--- src/rtl/spm_loader_pkg.sv ---
// Shared definitions for the SPM boot loader: bus widths, SPM access
// direction constants and the loader state encoding.
package spm_loader_pkg;

  localparam int WORD_ADDR_BUS = 30;
  localparam int WORD_WIDTH    = 32;

  localparam logic READ  = 1'b1;
  localparam logic WRITE = 1'b0;

  typedef enum logic [2:0] {
    ST_IDLE,
    ST_RECV,
    ST_WRITE,
    ST_VERIFY,
    ST_VERIFY_TAIL,
    ST_DONE,
    ST_ERROR
  } state_e;

endpackage

--- src/rtl/spm_loader_byte_packer.sv ---
// Packs an accepted byte stream little-endian into 32-bit words; word_valid
// pulses for one cycle once the 4th byte of a word has been shifted in.
module spm_loader_byte_packer
  import spm_loader_pkg::*;
(
  input  logic                  clk,
  input  logic                  reset,
  input  logic                  accept,
  input  logic [7:0]            data,
  output logic                  last,
  output logic [WORD_WIDTH-1:0] word_nxt,
  output logic [WORD_WIDTH-1:0] word,
  output logic                  word_valid
);

  logic [1:0] byte_cnt;

  // Shifting in from the top leaves byte 0 in [7:0] after four accepts.
  assign word_nxt = {data, word[WORD_WIDTH-1:8]};
  assign last     = accept && (byte_cnt == 2'd3);

  always_ff @(posedge clk or negedge reset) begin
    if (!reset) begin
      byte_cnt   <= 2'd0;
      word       <= '0;
      word_valid <= 1'b0;
    end else begin
      word_valid <= last;
      if (accept) begin
        word     <= word_nxt;
        byte_cnt <= byte_cnt + 2'd1;
      end
    end
  end

endmodule

--- src/rtl/spm_loader.sv ---
// Boot-time SPM loader: writes a packed byte stream to consecutive SPM words,
// optionally verifies it by XOR checksum, then hands the SPM to the CPU.
module spm_loader
  import spm_loader_pkg::*;
#(
  parameter bit VERIFY_EN = 1'b1,
  parameter int ADDR_W    = WORD_ADDR_BUS
) (
  input  logic                  clk,
  input  logic                  reset,
  input  logic                  start,
  input  logic [ADDR_W-1:0]     base_addr,
  input  logic [ADDR_W-1:0]     word_cnt,
  input  logic                  in_valid,
  input  logic [7:0]            in_data,
  output logic                  in_ready,
  output logic [ADDR_W-1:0]     test_spm_addr,
  output logic                  test_spm_as_,
  output logic                  test_spm_rw,
  output logic [WORD_WIDTH-1:0] test_spm_wr_data,
  input  logic [WORD_WIDTH-1:0] test_spm_rd_data,
  output logic                  cpu_en,
  output logic                  busy,
  output logic                  done,
  output logic                  err
);

  state_e                state, state_nxt;
  logic [ADDR_W-1:0]     base_q, cnt_q, cur_addr, words_left, vcnt;
  logic [WORD_WIDTH-1:0] wr_sum, rd_sum;
  logic                  rd_pend, start_ok;
  logic                  pk_last, pk_word_valid;
  logic [WORD_WIDTH-1:0] pk_word_nxt, pk_word;

  assign in_ready = (state == ST_RECV);
  assign start_ok = start && (state == ST_IDLE || state == ST_DONE || state == ST_ERROR);

  spm_loader_byte_packer u_byte_packer (
    .clk        (clk),
    .reset      (reset),
    .accept     (in_valid && in_ready),
    .data       (in_data),
    .last       (pk_last),
    .word_nxt   (pk_word_nxt),
    .word       (pk_word),
    .word_valid (pk_word_valid)
  );

  always_ff @(posedge clk or negedge reset) begin
    if (!reset) state <= ST_IDLE;
    else        state <= state_nxt;
  end

  always_comb begin
    state_nxt = state;
    unique case (state)
      ST_IDLE, ST_DONE, ST_ERROR:
        if (start) state_nxt = (word_cnt == '0) ? ST_DONE : ST_RECV;
      ST_RECV:
        if (pk_last) state_nxt = ST_WRITE;
      ST_WRITE:
        if (words_left == ADDR_W'(1)) state_nxt = VERIFY_EN ? ST_VERIFY : ST_DONE;
        else                          state_nxt = ST_RECV;
      ST_VERIFY:
        if (vcnt == '0) state_nxt = ST_VERIFY_TAIL;
      // The last read's data is on the bus this cycle, so fold it in here.
      ST_VERIFY_TAIL:
        state_nxt = ((rd_sum ^ test_spm_rd_data) == wr_sum) ? ST_DONE : ST_ERROR;
      default:
        state_nxt = ST_IDLE;
    endcase
  end

  always_ff @(posedge clk or negedge reset) begin
    if (!reset) begin
      base_q           <= '0;
      cnt_q            <= '0;
      cur_addr         <= '0;
      words_left       <= '0;
      vcnt             <= '0;
      wr_sum           <= '0;
      rd_sum           <= '0;
      rd_pend          <= 1'b0;
      test_spm_addr    <= '0;
      test_spm_as_     <= 1'b1;
      test_spm_rw      <= READ;
      test_spm_wr_data <= '0;
      cpu_en           <= 1'b0;
      busy             <= 1'b0;
      done             <= 1'b0;
      err              <= 1'b0;
    end else begin
      test_spm_as_ <= 1'b1;
      test_spm_rw  <= READ;
      rd_pend      <= (state == ST_VERIFY);
      if (rd_pend)       rd_sum <= rd_sum ^ test_spm_rd_data;
      if (pk_word_valid) wr_sum <= wr_sum ^ pk_word;

      // Strobe is registered on entry so it is live for the single WRITE cycle.
      if (state == ST_RECV && pk_last) begin
        test_spm_as_     <= 1'b0;
        test_spm_rw      <= WRITE;
        test_spm_addr    <= cur_addr;
        test_spm_wr_data <= pk_word_nxt;
      end
      if (state == ST_WRITE) begin
        cur_addr   <= cur_addr + ADDR_W'(1);
        words_left <= words_left - ADDR_W'(1);
      end
      if (state_nxt == ST_VERIFY) begin
        test_spm_as_ <= 1'b0;
        if (state == ST_WRITE) begin
          test_spm_addr <= base_q;
          vcnt          <= cnt_q - ADDR_W'(1);
        end else begin
          test_spm_addr <= test_spm_addr + ADDR_W'(1);
          vcnt          <= vcnt - ADDR_W'(1);
        end
      end
      if (state_nxt == ST_DONE) test_spm_wr_data <= '0;

      busy   <= (state_nxt == ST_RECV) || (state_nxt == ST_WRITE) ||
                (state_nxt == ST_VERIFY) || (state_nxt == ST_VERIFY_TAIL);
      done   <= (state_nxt == ST_DONE);
      cpu_en <= (state_nxt == ST_DONE);
      err    <= (state_nxt == ST_ERROR);

      if (start_ok) begin
        base_q     <= base_addr;
        cnt_q      <= word_cnt;
        cur_addr   <= base_addr;
        words_left <= word_cnt;
        wr_sum     <= '0;
        rd_sum     <= '0;
      end
    end
  end

endmodule

--- config.mk ---
export PLATFORM = ihp-sg13g2
export DESIGN_NAME = spm_loader
export DESIGN_NICKNAME = d
export VERILOG_FILES = /design/src/rtl/spm_loader_pkg.sv /design/src/rtl/spm_loader_byte_packer.sv /design/src/rtl/spm_loader.sv
export SDC_FILE = /design/constraint.sdc
export NUM_CORES = 1
export LEC_CHECK = 0
export BUFFER_PORTS_ARGS = -buffer_cell sg13g2_buf_4
export CORE_ASPECT_RATIO = 1.2
export CORE_MARGIN = 25
export CORE_UTILIZATION = 54
export CTS_CLUSTER_SIZE = 8
export DETAILED_ROUTE_END_ITERATION = 16
export PLACE_DENSITY_LB_ADDON = 0.25
export SETUP_SLACK_MARGIN = 0.5
export SYNTH_ARGS = -nofsm -noshare
export SYNTH_HDL_FRONTEND = slang
export SYNTH_SLANG_ARGS = --single-unit
--- constraint.sdc ---
create_clock -name clk -period 1.55 [get_ports clk]
set_clock_uncertainty 0.05 [all_clocks]
set_input_delay 0.0775 -clock clk [delete_from_list [all_inputs] [get_ports clk]]
set_output_delay 0.0775 -clock clk [all_outputs]
set_load 0.01 [all_outputs]
**Word-level counts from Yosys, hierarchy flattened**

Cells that the tools add are included.

- Register bits after elaboration: 320
- Output and inout bits: 69

- $add $sub $neg: 6
- Eq/ne operators: 15
- Muxes and demuxes: 23
- Bitwise logic cells: 2
- Reductions and logical operators: 18

Operator list:

| operator | count |
|---|---|
| 30-bit two-way mux | 8 |
| 32-bit two-way mux | 6 |
| 30-bit by 1-bit subtractor with 30-bit output (second input constant) | 3 |
| 32-bit XOR | 2 |
| 30-bit by 1-bit adder with 30-bit output (second input constant) | 2 |
| 30-bit zero test | 2 |
| 32-bit == test | 1 |
| 30-bit by 1-bit == test with 1-bit output (second input constant) | 1 |
| 3-bit == test (second input constant) | 6 |
| 3-bit case mux with 5 select lines | 1 |
| 3-bit by 2-bit == test with 1-bit output (second input constant) | 4 |
| 3-bit two-way mux | 4 |
| 2-bit nonzero test | 5 |
| 3-bit by 1-bit == test with 1-bit output (second input constant) | 2 |
| 1-bit logical OR | 5 |
| 1-bit logical AND | 4 |
| 2-bit two-way mux | 2 |
| 3-bit zero test | 1 |
| 3-bit OR reduction | 1 |
| 2-bit by 1-bit adder with 2-bit output (second input constant) | 1 |
| 2-bit == test (second input constant) | 1 |
| 1-bit two-way mux | 2 |

**Depth between registers and ports, before layout**

Gate-level depths: netlist of run 1.

- Depth in word-level cells: 9
- Gate-level depth with buffers: 15
- Depth with buffers taken out: 9

**By module**

A second synthesis of run 1 with hierarchy kept.

- Cells, all modules: 1906
- Area, all modules: 31585.9 um2

Modules (own cells, without submodules):

| module | instances | cells each | area an instance (um2) | seq. area each (um2) |
|---|---|---|---|---|
| spm_loader | 1 | 1799 | 28820.8 | 13961.8 |
| spm_loader_byte_packer | 1 | 107 | 2765.1 | 1714.6 |

**Worst setup path before layout of run 1**

OpenSTA, ideal clock, no wires.

- Path kind: register to register
- Start: reg vcnt[0]
- End: reg busy
- Data arrival time: 1.451 ns
- Setup slack: -0.073 ns
- Stages on the path, launching flop included: 16
- Buffers on the path: 7
- Cells stage by stage: dfrbpq_1 buf_4 or4_1 buf_4 or2_1 buf_2 or4_1 buf_2 a21o_1 buf_4 nor2_2 buf_8 inv_4 buf_8 a21oi_1 o21ai_1

- Word-level cells in the longest chain between the ends: 7
- Elaborated cells between the ends (all ways): 10
- Classes of those cells: eq/ne (4); mux (2); reduce/logical (4)

Ends and longest elaborated chain:

| what | RTL line | source |
|---|---|---|
| start: declaration | spm_loader.sv:29 | `logic [ADDR_W-1:0] base_q, cnt_q, cur_addr, words_left, vcnt;` |
| start signal: assignment | spm_loader.sv:114 | `vcnt <= cnt_q - ADDR_W'(1);` |
| start signal: assignment | spm_loader.sv:117 | `vcnt <= vcnt - ADDR_W'(1);` |
| 30-bit zero test * | spm_loader.sv:65 | `if (vcnt == '0) state_nxt = ST_VERIFY_TAIL;` |
| 3-bit two-way mux * | spm_loader.sv:65 |  |
| 3-bit case mux with 5 select lines * | spm_loader.sv:56 | `unique case (state)` |
| 3-bit by 1-bit == test with 1-bit output / 3-bit by 2-bit == test with 1-bit output (equally long branches) | spm_loader.sv:122 | `busy <= (state_nxt == ST_RECV) \|\| (state_nxt == ST_WRITE) \|\|` |
| 1-bit logical OR (2 in series) | spm_loader.sv:122 |  |
| 1-bit logical OR * | spm_loader.sv:123 | `(state_nxt == ST_VERIFY) \|\| (state_nxt == ST_VERIFY_TAIL);` |
| end signal: assignment | spm_loader.sv:122 |  |
| end: declaration | spm_loader.sv:23 | `output logic busy,` |

Every way passes the cells marked *; elsewhere a longest branch is shown, timed or not.
A chain may end at the register's enable or synchronous reset.

**Worst setup path after layout of run 1**

- Start: reg state[2]
- End: reg vcnt[11]

- Word-level cells in the longest chain between the ends: 6
- Elaborated cells between the ends (all ways): 16
- Classes of those cells: eq/ne (7); mux (5); reduce/logical (4)

Ends and longest elaborated chain:

| what | RTL line | source |
|---|---|---|
| start: declaration | spm_loader.sv:28 | `state_e state, state_nxt;` |
| start signal: assignment | spm_loader.sv:51 | `else state <= state_nxt;` |
| 3-bit by 1-bit == test with 1-bit output | spm_loader.sv:35, spm_loader.sv:56 |  |
| 1-bit logical AND | spm_loader.sv:41 | `.accept (in_valid && in_ready),` |
| 1-bit logical AND | spm_loader_byte_packer.sv:20 | `assign last = accept && (byte_cnt == 2'd3);` |
| 3-bit two-way mux | spm_loader.sv:60 | `if (pk_last) state_nxt = ST_WRITE;` |
| 3-bit case mux with 5 select lines | spm_loader.sv:56 |  |
| 3-bit by 2-bit == test with 1-bit output | spm_loader.sv:110 | `if (state_nxt == ST_VERIFY) begin` |

Several ways; a longest one is shown, not always the timed one.

==> impl_metrics.json, run 1 <==
{
  "finalCriticalPeriod_ns": 1.74,
  "fin_nets": 2712,
  "vias": 16552,
  "numPortBuffers": 172,
  "pwr-share-seq_pct": 46.0,
  "switching_power_uw": 10400,
  "fin_setup_tns_ns": -7.43,
  "grt_pass1_wl_um": 116000,
  "fill_cells": 2008,
  "rsz0062_at_grt": "true",
  "seq_area_frac_synth_pct": 50.3,
  "synth_top_area_share_pct": 50.3,
  "p_leak_uw": 1.26,
  "grt_pass1_vias": 16141,
  "remaining_drc_errors": 0,
  "yosys-mux-area-fraction_pct": 4.07,
  "drt_iter0_markers": 1200,
  "antenna_cells": 0,
  "cellPowerDensity_nw_per_um2": 851,
  "totalWireLength_um": 79800,
  "area.growth.synth_to_final_pct": 44.6,
  "fin_crit_sh_pct": 112,
  "fmax_ghz": 0.574,
  "initial_core_util_pct": 54.6,
  "cp_max_fo": 6,
  "relSlewSlack_pct": 89.3,
  "synth_seq_cells": 320,
  "synth_comb_area_leader": "simple AND/OR/NAND/NOR gates",
  "antenna_left": 0,
  "cts_buffers": 49,
  "place.gp.congestion": 0.529,
  "synth_compound_area_share_pct": 10.5,
  "preCtsSetupSlack_ns": -0.196,
  "cts.clk_slew.worst_paths_ns": 0.03,
  "netlist_instances": 1885,
  "combPwrFrac_pct": 36.9,
  "drive_gt1_share_pct": 27.8,
  "end_kind": "flip-flop",
  "power_uw": 38400,
  "setup_slack_ns": -0.192,
  "wl_per_cell_um": 30.6,
  "ctsLongestPathBuffers": 3,
  "row_count": 69,
  "netlist_area_um2": 31200,
  "dpl.hpwl_um": 54100,
  "p_sw_share_pct": 27.2,
  "cp.required_ns": 1.69,
  "top_level_ports": 173,
  "yosysMostFrequentCell": "dfrbpq_1",
  "yosysUniqueCellTypes": 37,
  "cts_sinks": 320,
  "start_kind": "flip-flop",
  "yosys.area.top_type": "dfrbpq_1",
  "syn_avg_cell_area_um2": 16.5,
  "synth_flop_cell": "dfrbpq_1",
  "drv_fanout": 0,
  "synth-xor-area-share_pct": 9.03,
  "criticalPathCategory": "flip-flop to flip-flop",
  "status": "finished with violations",
  "netlist_top_cells_area": "dfrbpq_1 50%, nand2_1 6.2%, o21ai_1 5.7%",
  "p_int_uw": 28000,
  "yosys.area_share.simple_pct": 18.7,
  "grt_max_degree": 9,
  "fp.dieH_um": 313,
  "synth_warnings": 1,
  "viasPerCell": 6.35,
  "overflow": 0,
  "violations": "setup timing",
  "hold_class": "input pin to flip-flop",
  "htreeDepth": 3,
  "drv_slew": 0,
  "core_area_um2": 57100,
  "critPathArrivalTime_ns": 1.88,
  "cap_viol_max_count": 0,
  "firstDrtPassIters": 4,
  "grtUsageTotal_pct": 11.6,
  "dieArea_um2": 84400,
  "tap_cells": 0,
  "ff2ff_setup_slack_ns": -0.19,
  "tritoncts": "done",
  "antenna_found_initial": 0,
  "clkLatencyLatePin_ns": 0.31,
  "peakVddDrop_uv": 10500,
  "clkPwrFrac_pct": 17.1,
  "max_slew.worst_pin.slew_ns": 0.268,
  "place_area_um2": 36100,
  "yosys-top-cells-count": "320 x dfrbpq_1, 268 x nand2_1, 197 x o21ai_1",
  "fin_area_um2": 45100,
  "timing.final.hold_violations": 0,
  "setup_viol": 103,
  "syn_nets": 1989,
  "post-route-util_pct": 79.0,
  "cts_root_buf": "buf_8",
  "die_x_um": 269
}
[power groups by stage]
stage               Sequential, µW  Combinational [µW]  Clock, µW
global route                 17900               15100       6830
CTS                          17600               13000       6530
finish                       17700               14200       6560
global placement             17600                9480          0
detailed placement           17600                9740          0
floorplan                    17000                7440          0
[flip-flops by register name, summed over array words and instances (netlist names), 32 cells and up]
signal              cells
wr_sum                 32
u_byte_packer.word     32
rd_sum                 32
test_spm_wr_data       32
[per-stage QoR]
step / hold slack [ns] / std cells
floorplan: 0.123 / 1885
global placement: 0.201 / 2289
detailed placement: 0.207 / 2291
CTS: 0.00424 / 2542
global route: 0.0133 / 2606
finish: 0.0438 / 2606
[critical path, stage by stage (launching register included)]
cell,delay (ns)
dfrbpq_2,0.19
buf_8,0.09
buf_1,0.11
buf_1,0.11
nor4_1,0.27
a21oi_1,0.18
buf_1,0.13
nor3_2,0.15
nand2_1,0.12
o21ai_1,0.09
a21o_1,0.16
[metal layers]
metal | GRT usage (%) | vias up | part of all wire [%] | wire [µm]
Metal3 | 16.0 | 743 | 39 | 30900
Metal5 | 0 | - | 0.073 | 58
Metal2 | 31.4 | 7770 | 55 | 43500
Metal4 | 0.570 | 7 | 6.7 | 5340
Metal1 | - | 8032 | - | -
[repair_timing]
item,in CTS,in global routing
hold buffers,96,2
setup endpoints to repair,318,319
resized for setup,368,127
setup buffers,106,62
pin swaps,147,82
hold endpoints to repair,159,3
[cell families after synthesis]
logic type                Yosys count
DFF                               320
buffers and inverters             283
xor gates and xnor gates          194
AOI/OAI and AO/OA                 340
muxes                              70
and+or+nand+nor                   678
[worst paths after layout]
kind,start,endpoint,cells past startpoint
max,state[2],vcnt[11],10
min,in_valid,u_byte_packer.byte_cnt[1],4
max reg2reg,state[2],vcnt[11],10
min reg2reg,u_byte_packer.byte_cnt[1],u_byte_packer.byte_cnt[1],1
max in group asynchronous,reset,test_spm_addr[15],4
min in group asynchronous,reset,busy,2
[final cells by class]
type / instances / area [µm²] / area share, %
sequential: 320 / 15700 / 34.8
multi-input combinational: 1282 / 14300 / 31.6
timing repair buffer: 852 / 12500 / 27.8
clock buffer: 49 / 2030 / 4.49
inverter: 103 / 584 / 1.30
[cell usage in the layout (no fill, tap or decap), types with 58 or more instances in the layout]
| cell | n |
|---|---|
| nand2_2 | 71 |
| dlygate4sd3_1 | 98 |
| mux2_1 | 69 |
| nor2_2 | 82 |
| nand2_1 | 199 |
| inv_1 | 100 |
| o21ai_1 | 197 |
| buf_2 | 66 |
| nand3_1 | 58 |
| buf_1 | 347 |
| xnor2_1 | 108 |
| buf_8 | 90 |
| dfrbpq_1 | 307 |
| buf_4 | 191 |
| nor2_1 | 70 |
| buf_16 | 109 |
| xor2_1 | 86 |
(Power assumes the default switching activity.)
==> run 2, diff against run 1 <==
--- a/config.mk
+++ b/config.mk
@@ -12,6 +12,7 @@
 export CTS_CLUSTER_SIZE = 8
 export DETAILED_ROUTE_END_ITERATION = 16
 export PLACE_DENSITY_LB_ADDON = 0.25
+export RECOVER_POWER = 100
 export SETUP_SLACK_MARGIN = 0.5
 export SYNTH_ARGS = -nofsm -noshare
 export SYNTH_HDL_FRONTEND = slang
==> constraint.sdc (replaced) <==
create_clock -name clk -period 1.55 [get_ports clk]
set_clock_uncertainty 0.05 [all_clocks]
set_input_delay 0.31 -clock clk [delete_from_list [all_inputs] [get_ports clk]]
set_output_delay 0.31 -clock clk [all_outputs]
set_load 0.01 [all_outputs]
==> run 2 against run 1 <==
Effect of this change: the flow still finishes with violations (setup timing); sequential power about the same; cell area shrank 6.2%; fmax up 6.6%; register-to-register slack gained 0.11 ns; combinational power shrank 9.9%; die area did not move; critical endpoint is now vcnt[4].
==> impl_metrics.json, run 2 (synthesized netlist as in run 1, its figures left out) <==
{
  "status": "finished with violations",
  "violations": "setup timing",
  "hold_class": "input pin to flip-flop",
  "cp.required_ns": 1.69,
  "totalWireLength_um": 72600,
  "relSlewSlack_pct": 89.3,
  "drv_fanout": 0,
  "area.growth.synth_to_final_pct": 35.5,
  "timing.final.hold_violations": 0,
  "grt_pass1_wl_um": 109000,
  "critPathSlowestCell": "or4_1",
  "final_cells": 2505,
  "cellPowerDensity_nw_per_um2": 871,
  "grt_max_degree": 9,
  "switching_power_uw": 9950,
  "pwr-share-seq_pct": 47.4,
  "criticalPathCategory": "flip-flop to flip-flop",
  "htreeDepth": 3,
  "critPathMaxStageDelay_ns": 0.25,
  "antenna_cells": 0,
  "place_area_um2": 36700,
  "critPathArrivalTime_ns": 1.77,
  "setup_slack_ns": -0.0840,
  "dieArea_um2": 84400,
  "row_count": 69,
  "top_level_ports": 173,
  "cap_viol_max_count": 0,
  "initial_core_util_pct": 54.6,
  "viasPerCell": 6.21,
  "cts_buffers": 49,
  "die_x_um": 269,
  "overflow": 0,
  "end_kind": "flip-flop",
  "fp.dieH_um": 313,
  "setup_viol": 89,
  "cts.clk_slew.worst_paths_ns": 0.03,
  "vias": 15554,
  "cp_max_fo": 8,
  "rsz0062_at_grt": "true",
  "max_slew.worst_pin.slew_ns": 0.269,
  "numPortBuffers": 172,
  "mostFrequentLayoutCell": "buf_1",
  "clkLatencyLatePin_ns": 0.31,
  "fin_nets": 2611,
  "drive_gt1_share_pct": 25.4,
  "p_leak_uw": 1.33,
  "crit_chain": "or4_1, or2_1, or4_1, buf_2, a21oi_2, buf_2, buf_8, buf_16, a21o_1, a22oi_1, inv_1",
  "ctsLongestPathBuffers": 3,
  "core_area_um2": 57100,
  "antenna_found_initial": 0,
  "post-place-cells": 2335,
  "antenna_left": 0,
  "tap_cells": 0,
  "peakVddDrop_uv": 14200,
  "finalCriticalPeriod_ns": 1.63,
  "drt_iter0_markers": 869,
  "clkPwrFrac_pct": 17.7,
  "fin_area_um2": 42300,
  "remaining_drc_errors": 0,
  "p_sw_share_pct": 27.0,
  "cpLargestDelayFamily": "simple AND/OR/NAND/NOR gates",
  "drv_slew": 0,
  "start_kind": "flip-flop",
  "place.gp.congestion": 0.531,
  "tritoncts": "done",
  "cts_sinks": 320,
  "combPwrFrac_pct": 34.8,
  "grt_pass1_vias": 15385,
  "firstDrtPassIters": 5,
  "layout_common_cells": "415 x buf_1, 310 x dfrbpq_1, 207 x nand2_1",
  "postCtsHoldBufs": 0,
  "p_int_uw": 26900,
  "worst-path-buf-inv": 5,
  "dpl.hpwl_um": 53300,
  "wl_per_cell_um": 29.0,
  "fmax_ghz": 0.612,
  "grtUsageTotal_pct": 10.9,
  "cts_root_buf": "buf_8",
  "fin_crit_sh_pct": 105
}
run 2: worst paths after layout:
path / startpoint / end / slack [ns] / cells past startpoint
min reg2reg: u_byte_packer.byte_cnt[1] / u_byte_packer.byte_cnt[1] / 0.24 / 1
max in group asynchronous: reset / base_q[3] / 0.13 / 5
min: base_addr[1] / cur_addr[1] / 0.11 / 3
max reg2reg: vcnt[0] / vcnt[4] / -0.08 / 11
max: vcnt[0] / vcnt[4] / -0.08 / 11
min in group asynchronous: reset / base_q[9] / 0.33 / 1
run 2: cell type report:
cell class                 instances  area (µm²)
inverter                         103         581
fill                            2345       14800
sequential                       320       15700
timing repair buffer             751        9710
multi-input combinational       1282       14300
clock buffer                      49        2030
run 2: power by group through the flow:
stage | sequential (µW) | combinational, µW | clock [µW]
after floorplan | 17000 | 7830 | 0
after global placement | 17500 | 9880 | 0
after detailed placement | 17500 | 10100 | 0
after CTS | 17500 | 12500 | 6540
after global routing | 17700 | 13800 | 6840
final | 17500 | 12800 | 6530
run 2: tightest hold or removal path, delay by kind of cell:
family	cells	cell delay, ns
compound gates	1	0.04
buf+inv	1	0.06
simple gates	1	0.03
run 2: metal layers:
layer	GRT usage, %	wire length, µm
Metal3	15.3	28600
Metal5	0	58
Metal2	29.4	40800
Metal4	0.310	3110
run 2: repair_timing:
action                     4_1_cts  5_1_grt
gates resized for setup        273       89
setup buffers                   78       43
pin swaps                       98       78
setup endpoints to repair      345      351
run 2: through the flow:
step                      utilization [%]  setup slack, ns  hold slack (ns)  power, µW  setup TNS [ns]
after floorplan                         -          -0.0541            0.210      24900          -0.361
after global placement               64.2           -0.364            0.224      27300          -18.10
after detailed placement             64.2           -0.346            0.226      27700          -19.44
after CTS                            72.8          -0.0719           0.0711      36500           -2.89
after global routing                 74.1           -0.173           0.0702      38400          -13.69
final                                74.1          -0.0840            0.109      36800           -3.71
==> run 3, diff against run 2 <==
--- a/config.mk
+++ b/config.mk
@@ -11,9 +11,10 @@
 export CORE_UTILIZATION = 54
 export CTS_CLUSTER_SIZE = 8
 export DETAILED_ROUTE_END_ITERATION = 16
-export PLACE_DENSITY_LB_ADDON = 0.25
+export HOLD_SLACK_MARGIN = 0.02
+export PLACE_DENSITY = 0.89
 export RECOVER_POWER = 100
-export SETUP_SLACK_MARGIN = 0.5
+export SETUP_SLACK_MARGIN = 0.05
 export SYNTH_ARGS = -nofsm -noshare
 export SYNTH_HDL_FRONTEND = slang
 export SYNTH_SLANG_ARGS = --single-unit
==> run 3 against run 2 <==
Effect of this change: the flow still finishes with violations (setup timing); register-to-register slack lost 0.22 ns; fmax fell by 12%; largest cell class unchanged; flip-flop and latch count did not move; core utilization is 1.8 points lower; largest power group unchanged; count of clock-buffer cells in the layout is the same; non-clock buffer count increased by 7; combinational power decreased by 6%; cell area down 2.4%; via count grew 13%; global-route usage up 0.99 points; hold slack got worse by 0.0040 ns; die area unchanged.
==> impl_metrics.json, run 3 (synthesized netlist as in run 1, its figures left out) <==
{
  "status": "finished with violations",
  "violations": "setup timing",
  "die_x_um": 269,
  "antenna_cells": 0,
  "clkLatencyLatePin_ns": 0.32,
  "grt_pass1_wl_um": 118000,
  "grt_max_degree": 9,
  "setup_slack_ns": -0.308,
  "row_count": 69,
  "fill_cells": 2191,
  "use_metal4_pct": 1.25,
  "viasPerCell": 6.99,
  "drive_gt1_share_pct": 21.5,
  "mostFrequentLayoutCell": "buf_1",
  "crit_cells": 10,
  "cts_root_buf": "buf_8",
  "ff2ff_setup_slack_ns": -0.31,
  "fin_nets": 2618,
  "layout_common_cells": "441 x buf_1, 309 x dfrbpq_1, 234 x nand2_1",
  "timing.final.hold_violations": 0,
  "rr_endpoint": "test_spm_wr_data[14]",
  "totalWireLength_um": 88200,
  "power_uw": 36400,
  "place.gp.congestion": 0.544,
  "p_sw_share_pct": 29.1,
  "finalCriticalPeriod_ns": 1.86,
  "max_slew.worst_pin.slew_ns": 0.311,
  "combPwrFrac_pct": 33.0,
  "cpLargestDelayFamily": "simple AND/OR/NAND/NOR gates",
  "fin_setup_tns_ns": -23.30,
  "htreeDepth": 3,
  "cts_sinks": 320,
  "area.growth.synth_to_final_pct": 32.3,
  "use_metal2_pct": 32.6,
  "rsz0062_at_grt": "true",
  "criticalPathCategory": "flip-flop to flip-flop",
  "worst-path-buf-inv": 3,
  "postCtsHoldBufs": 0,
  "antenna_left": 0,
  "p_leak_uw": 1.41,
  "crit_chain": "xnor2_1, xnor2_1, nor4_1, buf_2, nand4_1, o21ai_1, and2_2, buf_8, buf_2, a21oi_2",
  "cellPowerDensity_nw_per_um2": 882,
  "overflow": 0,
  "fin_crit_sh_pct": 120,
  "busiest_layer": "Metal2",
  "cts_buffers": 49,
  "end_kind": "flip-flop",
  "cp_max_fo": 8,
  "top_level_ports": 173,
  "drt_iter0_markers": 1741,
  "remaining_drc_errors": 0,
  "cts.clk_slew.worst_paths_ns": 0.03,
  "p_int_uw": 25800,
  "hold_depth": 3,
  "dpl.hpwl_um": 56300,
  "peakVddDrop_uv": 29800,
  "vias": 17567,
  "critPathMaxStageDelay_ns": 0.29,
  "cp-startpoint": "wr_sum[25]",
  "grt_pass1_vias": 15992,
  "ctsLongestPathBuffers": 3,
  "tritoncts": "done",
  "antenna_found_initial": 0,
  "relSlewSlack_pct": 87.6,
  "wl_per_cell_um": 35.1,
  "gr-usage-metal3_pct": 15.5,
  "core_area_um2": 57100,
  "clkPwrFrac_pct": 18.3,
  "critPathSlowestCell": "nor4_1",
  "tap_cells": 0,
  "start_kind": "flip-flop",
  "critPathArrivalTime_ns": 2.00,
  "dieArea_um2": 84400,
  "grtUsageTotal_pct": 11.8,
  "cap_viol_max_count": 0,
  "fp.dieH_um": 313,
  "hold_class": "input pin to flip-flop",
  "fmax_ghz": 0.538,
  "multi_input_area_um2": 14000,
  "reg2reg_from": "wr_sum[25]",
  "drv_fanout": 0,
  "pwr-share-seq_pct": 48.7,
  "drv_slew": 0,
  "cp.required_ns": 1.69,
  "firstDrtPassIters": 5,
  "initial_core_util_pct": 54.6,
  "layout.area.seq_um2": 15700,
  "reg2reg_depth": 10,
  "numPortBuffers": 172,
  "setup_viol": 209,
  "crit_end": "test_spm_wr_data[14]",
  "switching_power_uw": 10600
}
run 3: cell type report:
class,count,area share (%)
Clock buffer,49,4.91
Timing Repair Buffer,758,21.8
Sequential cell,320,38.0
Inverter,103,1.39
Multi-Input combinational cell,1282,33.9
run 3: how the worst min path moves through the flow:
| stage | to | from | slack [ns] |
|---|---|---|---|
| after global placement | u_byte_packer.byte_cnt[1] | u_byte_packer.byte_cnt[1] | 0.22 |
| after CTS | cur_addr[1] | base_addr[1] | 0.09 |
| after detailed placement | u_byte_packer.byte_cnt[1] | u_byte_packer.byte_cnt[1] | 0.23 |
| after floorplan | u_byte_packer.byte_cnt[1] | u_byte_packer.byte_cnt[1] | 0.21 |
| final | base_q[10] | base_addr[10] | 0.11 |
| after global routing | cur_addr[6] | base_addr[6] | 0.07 |
run 3: worst reg2reg max path: stages, from the launching register on:
cell      delay (ns)
dfrbpq_1        0.20
xnor2_1         0.11
xnor2_1         0.13
nor4_1          0.29
buf_2           0.16
nand4_1         0.17
o21ai_1         0.19
and2_2          0.20
buf_8           0.12
buf_2           0.09
a21oi_2         0.03
run 3: per-layer routing:
metal   wire (µm)  part of all wire, %
Metal4      12000                   14
Metal5        145                 0.16
Metal3      31800                   36
Metal2      44300                   50
run 3: power by group through the flow:
| stage | Sequential [µW] | Clock [µW] | Combinational (µW) |
|---|---|---|---|
| after global placement | 17500 | 0 | 9380 |
| after CTS | 17600 | 6530 | 10500 |
| after global routing | 17900 | 6890 | 12800 |
| final | 17700 | 6660 | 12000 |
| after detailed placement | 17600 | 0 | 9860 |
| after floorplan | 17000 | 0 | 6000 |
run 3: repair_timing:
item	CTS	global route
endpoints found under the setup margin	213	253
pin swaps	76	95
gates resized for setup	146	215
setup buffers	60	57
run 3: through the flow:
stage | worst slack (ns) | util (%) | cells | hold slack [ns] | area [µm²]
2_1_floorplan | -0.0559 | - | 1885 | 0.210 | 31300
3_3_place_gp | -0.328 | 63.7 | 2358 | 0.224 | 36400
3_5_place_dp | -0.514 | 63.8 | 2360 | 0.229 | 36400
4_1_cts | -0.203 | 69.8 | 2466 | 0.0941 | 39800
5_1_grt | -0.365 | 72.3 | 2512 | 0.0667 | 41300
6_report | -0.308 | 72.3 | 2512 | 0.105 | 41300
